===== src/rtl/obb_pkg.sv =====
// obb_pkg
// Shared definitions for the oriented-bounding-box collision path.
// Contents:
//   COORD_W / AXIS_W / PROJ_W : default widths (Q10.6 coordinates, Q2.8 axes,
//                               Q13.14 projections with one guard bit)
//   obb_state_e               : collider FSM states
//   SEP_*                     : encoding of the separating axis output
//   obb_juice_t               : one juiced box (two unit axes + four vertices)
package obb_pkg;

  localparam int COORD_W = 16;
  localparam int AXIS_W  = 10;
  localparam int PROJ_W  = 27;

  typedef enum logic [2:0] {
    ST_IDLE = 3'd0,
    ST_LOAD = 3'd1,
    ST_PROJ = 3'd2,
    ST_CMP  = 3'd3,
    ST_DONE = 3'd4
  } obb_state_e;

  // The collider also uses these as indices into its latched axis table,
  // so the candidate axis index and the reported axis share one encoding.
  localparam logic [1:0] SEP_A_U = 2'd0;
  localparam logic [1:0] SEP_A_V = 2'd1;
  localparam logic [1:0] SEP_B_U = 2'd2;
  localparam logic [1:0] SEP_B_V = 2'd3;

  typedef struct packed {
    logic signed [AXIS_W-1:0]         u_x;
    logic signed [AXIS_W-1:0]         u_y;
    logic signed [AXIS_W-1:0]         v_x;
    logic signed [AXIS_W-1:0]         v_y;
    logic signed [3:0][COORD_W-1:0]   pt_x;
    logic signed [3:0][COORD_W-1:0]   pt_y;
  } obb_juice_t;

endpackage


===== src/rtl/obb_project.sv =====
// obb_project
// Combinational projection of one vertex onto one axis: px*ax + py*ay.
// Ports:
//   px_i, py_i : vertex coordinates, signed Q10.6
//   ax_i, ay_i : axis components, signed Q2.8
//   proj_o     : full-precision signed projection (Q13.14 at default widths)
module obb_project #(
  parameter int COORD_W = obb_pkg::COORD_W,
  parameter int AXIS_W  = obb_pkg::AXIS_W,
  parameter int PROJ_W  = obb_pkg::PROJ_W
) (
  input  logic signed [COORD_W-1:0] px_i,
  input  logic signed [COORD_W-1:0] py_i,
  input  logic signed [AXIS_W-1:0]  ax_i,
  input  logic signed [AXIS_W-1:0]  ay_i,
  output logic signed [PROJ_W-1:0]  proj_o
);

  localparam int PRODW = COORD_W + AXIS_W;

  logic signed [PRODW-1:0] prodX;
  logic signed [PRODW-1:0] prodY;

  // Operands are sign-extended to the full product width first so nothing
  // is lost; the sum then gets one guard bit on top of the products.
  assign prodX  = PRODW'(px_i) * PRODW'(ax_i);
  assign prodY  = PRODW'(py_i) * PRODW'(ay_i);
  assign proj_o = PROJ_W'(prodX) + PROJ_W'(prodY);

endmodule


===== src/rtl/obb_collider.sv =====
// obb_collider
// Multi-cycle separating-axis test between two oriented bounding boxes.
// Both boxes are captured when start is accepted; the four candidate axes
// (A.u, A.v, B.u, B.v) are then tried in order, stopping at the first one
// that separates the boxes.
// Ports:
//   Clk, Reset          : clock, synchronous active-high reset
//   start               : request a test (only looked at while idle)
//   a_*/b_* axes        : unit axes of box A / box B, signed Q2.8
//   a_pt_*/b_pt_*       : four vertices of box A / box B, signed Q10.6
//   busy                : a test is in flight (LOAD through DONE)
//   done                : one-cycle pulse, result valid
//   collide, sep_axis   : result, held until the next accepted start
module obb_collider #(
  parameter int COORD_W = 16,
  parameter int AXIS_W  = 10
) (
  input  logic                      Clk,
  input  logic                      Reset,
  input  logic                      start,
  input  logic signed [AXIS_W-1:0]  a_u_x,
  input  logic signed [AXIS_W-1:0]  a_u_y,
  input  logic signed [AXIS_W-1:0]  a_v_x,
  input  logic signed [AXIS_W-1:0]  a_v_y,
  input  logic signed [AXIS_W-1:0]  b_u_x,
  input  logic signed [AXIS_W-1:0]  b_u_y,
  input  logic signed [AXIS_W-1:0]  b_v_x,
  input  logic signed [AXIS_W-1:0]  b_v_y,
  input  logic signed [COORD_W-1:0] a_pt_x [4],
  input  logic signed [COORD_W-1:0] a_pt_y [4],
  input  logic signed [COORD_W-1:0] b_pt_x [4],
  input  logic signed [COORD_W-1:0] b_pt_y [4],
  output logic                      busy,
  output logic                      done,
  output logic                      collide,
  output logic [1:0]                sep_axis
);

  import obb_pkg::*;

  localparam int PROJ_W_L = COORD_W + AXIS_W + 1;

  obb_state_e state_q, state_d;

  logic signed [AXIS_W-1:0]   axX_q  [4];
  logic signed [AXIS_W-1:0]   axY_q  [4];
  logic signed [COORD_W-1:0]  aPtX_q [4];
  logic signed [COORD_W-1:0]  aPtY_q [4];
  logic signed [COORD_W-1:0]  bPtX_q [4];
  logic signed [COORD_W-1:0]  bPtY_q [4];
  logic [1:0]                 axisIdx_q;
  logic [1:0]                 ptIdx_q;
  logic signed [PROJ_W_L-1:0] minA_q, maxA_q, minB_q, maxB_q;
  logic                       collide_q;
  logic [1:0]                 sep_q;

  logic signed [PROJ_W_L-1:0] projA, projB;
  logic                       separated;

  // Both boxes are projected onto the same current axis, one vertex each
  // per cycle.
  obb_project #(.COORD_W(COORD_W), .AXIS_W(AXIS_W), .PROJ_W(PROJ_W_L)) uProjA (
    .px_i   (aPtX_q[ptIdx_q]),
    .py_i   (aPtY_q[ptIdx_q]),
    .ax_i   (axX_q[axisIdx_q]),
    .ay_i   (axY_q[axisIdx_q]),
    .proj_o (projA)
  );

  obb_project #(.COORD_W(COORD_W), .AXIS_W(AXIS_W), .PROJ_W(PROJ_W_L)) uProjB (
    .px_i   (bPtX_q[ptIdx_q]),
    .py_i   (bPtY_q[ptIdx_q]),
    .ax_i   (axX_q[axisIdx_q]),
    .ay_i   (axY_q[axisIdx_q]),
    .proj_o (projB)
  );

  // Strict comparison: intervals that merely touch still count as overlap.
  assign separated = (maxA_q < minB_q) || (maxB_q < minA_q);

  // Next-state logic; an early exit to DONE happens on the first separating axis.
  always_comb begin
    state_d = state_q;
    case (state_q)
      ST_IDLE: if (start) state_d = ST_LOAD;
      ST_LOAD: state_d = ST_PROJ;
      ST_PROJ: if (ptIdx_q == 2'd3) state_d = ST_CMP;
      ST_CMP:  state_d = (separated || axisIdx_q == 2'd3) ? ST_DONE : ST_PROJ;
      ST_DONE: state_d = ST_IDLE;
      default: state_d = ST_IDLE;
    endcase
  end

  // State register.
  always_ff @(posedge Clk) begin
    if (Reset) state_q <= ST_IDLE;
    else       state_q <= state_d;
  end

  // Datapath. The boxes are captured on the edge that accepts start, so
  // upstream is free to move on as soon as LOAD is entered.
  always_ff @(posedge Clk) begin
    if (Reset) begin
      for (int i = 0; i < 4; i++) begin
        axX_q[i]  <= '0;
        axY_q[i]  <= '0;
        aPtX_q[i] <= '0;
        aPtY_q[i] <= '0;
        bPtX_q[i] <= '0;
        bPtY_q[i] <= '0;
      end
      axisIdx_q <= '0;
      ptIdx_q   <= '0;
      minA_q    <= '0;
      maxA_q    <= '0;
      minB_q    <= '0;
      maxB_q    <= '0;
      collide_q <= 1'b0;
      sep_q     <= '0;
    end else begin
      case (state_q)
        ST_IDLE: begin
          if (start) begin
            axX_q[SEP_A_U] <= a_u_x;
            axY_q[SEP_A_U] <= a_u_y;
            axX_q[SEP_A_V] <= a_v_x;
            axY_q[SEP_A_V] <= a_v_y;
            axX_q[SEP_B_U] <= b_u_x;
            axY_q[SEP_B_U] <= b_u_y;
            axX_q[SEP_B_V] <= b_v_x;
            axY_q[SEP_B_V] <= b_v_y;
            for (int i = 0; i < 4; i++) begin
              aPtX_q[i] <= a_pt_x[i];
              aPtY_q[i] <= a_pt_y[i];
              bPtX_q[i] <= b_pt_x[i];
              bPtY_q[i] <= b_pt_y[i];
            end
            axisIdx_q <= '0;
            ptIdx_q   <= '0;
            collide_q <= 1'b0;
            sep_q     <= '0;
          end
        end
        ST_PROJ: begin
          // The point index wraps back to 0 after vertex 3, ready for the next axis.
          ptIdx_q <= ptIdx_q + 2'd1;
          if (ptIdx_q == 2'd0) begin
            minA_q <= projA;
            maxA_q <= projA;
            minB_q <= projB;
            maxB_q <= projB;
          end else begin
            if (projA < minA_q) minA_q <= projA;
            if (projA > maxA_q) maxA_q <= projA;
            if (projB < minB_q) minB_q <= projB;
            if (projB > maxB_q) maxB_q <= projB;
          end
        end
        ST_CMP: begin
          if (separated) begin
            collide_q <= 1'b0;
            sep_q     <= axisIdx_q;
          end else if (axisIdx_q == 2'd3) begin
            collide_q <= 1'b1;
            sep_q     <= '0;
          end else begin
            axisIdx_q <= axisIdx_q + 2'd1;
            ptIdx_q   <= '0;
          end
        end
        default: ;
      endcase
    end
  end

  assign busy     = (state_q != ST_IDLE);
  assign done     = (state_q == ST_DONE);
  assign collide  = collide_q;
  assign sep_axis = sep_q;

endmodule

===== config.mk =====
export PLATFORM = asap7
export DESIGN_NAME = obb_collider
export DESIGN_NICKNAME = d
export VERILOG_FILES = /design/src/rtl/obb_pkg.sv /design/src/rtl/obb_project.sv /design/src/rtl/obb_collider.sv
export SDC_FILE = /design/constraint.sdc
export NUM_CORES = 2
export LEC_CHECK = 0
export BUFFER_PORTS_ARGS = -buffer_cell BUFx2_ASAP7_75t_R
export CORE_MARGIN = 2
export CORE_UTILIZATION = 46
export CORNER = WC
export CTS_CLUSTER_SIZE = 40
export DETAILED_ROUTE_END_ITERATION = 10
export PLACE_DENSITY_LB_ADDON = 0.25
export SLEW_MARGIN = 30
export SYNTH_ARGS = -nofsm -noshare
export SYNTH_HDL_FRONTEND = slang
export SYNTH_SLANG_ARGS = --single-unit

===== constraint.sdc =====
# times in ps, capacitances in fF
create_clock -name Clk -period 2430 [get_ports Clk]
set_clock_uncertainty 10 [all_clocks]
set_input_delay 121.5 -clock Clk [delete_from_list [all_inputs] [get_ports Clk]]
set_output_delay 121.5 -clock Clk [all_outputs]
set_load 1 [all_outputs]

==> metrics.txt <==
status=finished clean; post-layout minimum cycle time=2318 ps; Netlist cell types=49; Final Wtd Congestion=0.614; CP max stage delay=163 ps; Critical Path Most Common Cell=FAx1; final hold vios=0; Die ar.=0.00185 mm²; final setup vio count=0; clk slew on worst S/H paths=26 ps; Vias/cell=7.61; Die H=43.1 µm; crit path kind=reg -> reg; YS warnings=1; WP data arrival=2435 ps; site row count=144; first-pass GRT wire length=27200 µm; total iterations of the first detailed-routing run=7; Inserted Clock Buffers=27; Pleak=9290 nW; total core area=0.00152 mm²; worst-path fanout max=38; Max Cap Viol=0; #FFs+latches synth=458; Final period util=0.954; unrepaired setup endpoints after global routing=no; die width=43.1 µm; total global routing track utilization=0.115; Final HPWL DP=14600 µm; clock root cell=BUFx8; routed vias=51.9k; Required @ worst endpoint=2548 ps; DP Worst Slack=169 ps; # DRC=0; cell area after synthesis=702 µm²; CTS tree=built; fin. max-slew vios=0; DRT iter0 DRCs=1654; num ports=344; Startpoint Class=flip-flop; Clock Tree Buf Depth=3; CP Capture Type=flip-flop; DR WL/cell=2.65 µm; Slew HR=0.278; FILL cells=7698; Area Overhead vs Synth=5.54%; postcts setup bufs=0; Slew @ Worst Pin=231 ps; Avg Synthesized Cell Area=0.112 µm²; total gr overflow=0; Total Wirelength=18100 µm; post-route ant nets=0; cts hold-fix bufs=432; post_cts resized=0; buffers added on ports=343; later-pin clock latency in the skew report=157 ps; Hold WC Path Type=in -> reg; pin count of the biggest net entering global routing=103; htree depth=1; clk sinks=458; part of the Yosys area used for sequential elements=0.190; vias in the first global route=46.7k; fmax=0.431 GHz; Post-synth top flop=DFFHQNx1; Initial Util=0.463; Post-Route Setup TNS=0 ps; Final WS setup=112 ps; P per Cell Area=1480 mW/mm²; fraction of registers with async set/reset=0; Synthesized Nets=7191; Final Net Count=7389; Post-Synthesis Cells=6244; critical path's slowest cell=DFFHQNx3; share of cells above drive strength 1=0.357; number of diodes=0; Peak VDD IR=0.000835 V
flip-flops by register name, indices dropped and copies added (netlist names), named ones only:
name,count
aPtX_q,64
aPtY_q,64
bPtX_q,64
bPtY_q,64
axX_q,40
axY_q,40
maxA_q,27
maxB_q,27
minA_q,27
minB_q,27
state_q,3
axisIdx_q,2
ptIdx_q,2
sep_axis,2
collide,1
stage by stage:
stage / util / hold slack [ps] / power [mW] / std cells / instance area [µm²]
after floorplan: - / 80.7 / 0.873 / 6244 / 702
after global placement: 0.455 / 87.0 / 0.937 / 6292 / 690
after detailed placement: 0.457 / 85.8 / 0.946 / 6314 / 693
after CTS: 0.485 / 0.0184 / 1.09 / 6794 / 736
after global routing: 0.489 / 1.72 / 1.14 / 6822 / 741
final: 0.489 / 12.8 / 1.09 / 6822 / 741
placed cells by master, fill, tap and decap left out, types with 10 or more instances in the layout:
master,n
AO21x1,205
AND4x1,67
AO22x1,55
XNOR2x2,206
OR2x2,89
AND2x2,525
OAI21x1,50
AO221x1,24
DFFHQNx1,455
XOR2x2,96
AND5x1,15
OA22x2,22
OA211x2,147
INVx1,1483
BUFx2,852
OA21x2,77
BUFx3,23
OA31x2,14
NOR3x1,23
BUFx5,14
AOI21x1,47
OA222x2,10
AOI211x1,22
BUFx16f,35
FAx1,608
AO32x1,345
NAND2x1,331
AO211x2,39
AO21x2,17
AND3x1,85
OR3x1,84
NOR2x1,207
OR4x1,15
MAJx2,80
BUFx4f,10
critical path, delay by kind of cell (launching register included):
family	cells	cell delay, ps
buffers and inverters	8	396
AND/OR/NAND/NOR	8	549
adder cells (fa/ha/maj)	7	588
AO/OA/AOI/OAI	9	518
flip-flops	1	163
synth_stat cells (all sizes together), types with 77 or more instances:
cell type,instances,area [µm²]
AND2,525,45.9
AND3,85,7.44
AO21,222,19.6
AO32,345,40.2
BUF,749,55.9
DFFHQN,458,134
FA,608,124
INV,1487,65.1
MAJ,80,10.5
NAND2,331,29.0
NOR2,207,18.1
OA21,77,7.86
OA211,147,17.1
OR2,89,7.79
OR3,84,7.35
XNOR2,208,33.4
XOR2,96,15.4
kinds of logic (layout without fill, tap and decap cells):
kind of cell / count (synthesis) / after routing / share of synthesized area
compound gates: 1102 / 1102 / 0.189
xor+xnor: 304 / 304 / 0.0695
flops: 458 / 458 / 0.190
simple gates: 1456 / 1456 / 0.187
buf+inv: 2236 / 2453 / 0.172
fa+ha+maj: 688 / 688 / 0.192
where the power goes:
group | switching, mW | leakage [nW] | total (mW) | internal [mW]
clock network | 0.0672 | 229 | 0.136 | 0.0688
logic | 0.379 | 7830 | 0.727 | 0.340
registers | 0.0216 | 1230 | 0.231 | 0.208
total | 0.468 | 9290 | 1.09 | 0.617
final timing paths:
check	start	end	slack, ps	depth (start not counted)
max	flip-flop	minA_q[0]$_SDFFE_PP0P_	112	32
min	a_pt_x[39]	aPtX_q[1][7]$_SDFFCE_PN0P_	13	3
max reg2reg	flip-flop	minA_q[0]$_SDFFE_PP0P_	112	32
min reg2reg	minA_q[7]$_SDFFE_PP0P_	minA_q[7]$_SDFFE_PP0P_	87	1
final cells by class:
type                       instances  area [µm²]  share of cell area
clock buffer                      38        9.83              0.0133
sequential                       458         134               0.180
clock inverter                    10        1.50             0.00203
timing repair buffer             918        72.6              0.0980
inverter                        1487        65.2              0.0879
multi-input combinational       3550         448               0.604
tap                              361        10.5              0.0142
routing by layer:
| metal | track usage | wire length, µm |
|---|---|---|
| M2 | 0.271 | 6300 |
| M3 | 0.234 | 8870 |
| M4 | 0.0331 | 2380 |
| M5 | 0.0201 | 548 |
| M6 | 0 | 0 |
| M7 | 0 | 0 |
(Power assumes the default switching activity.)
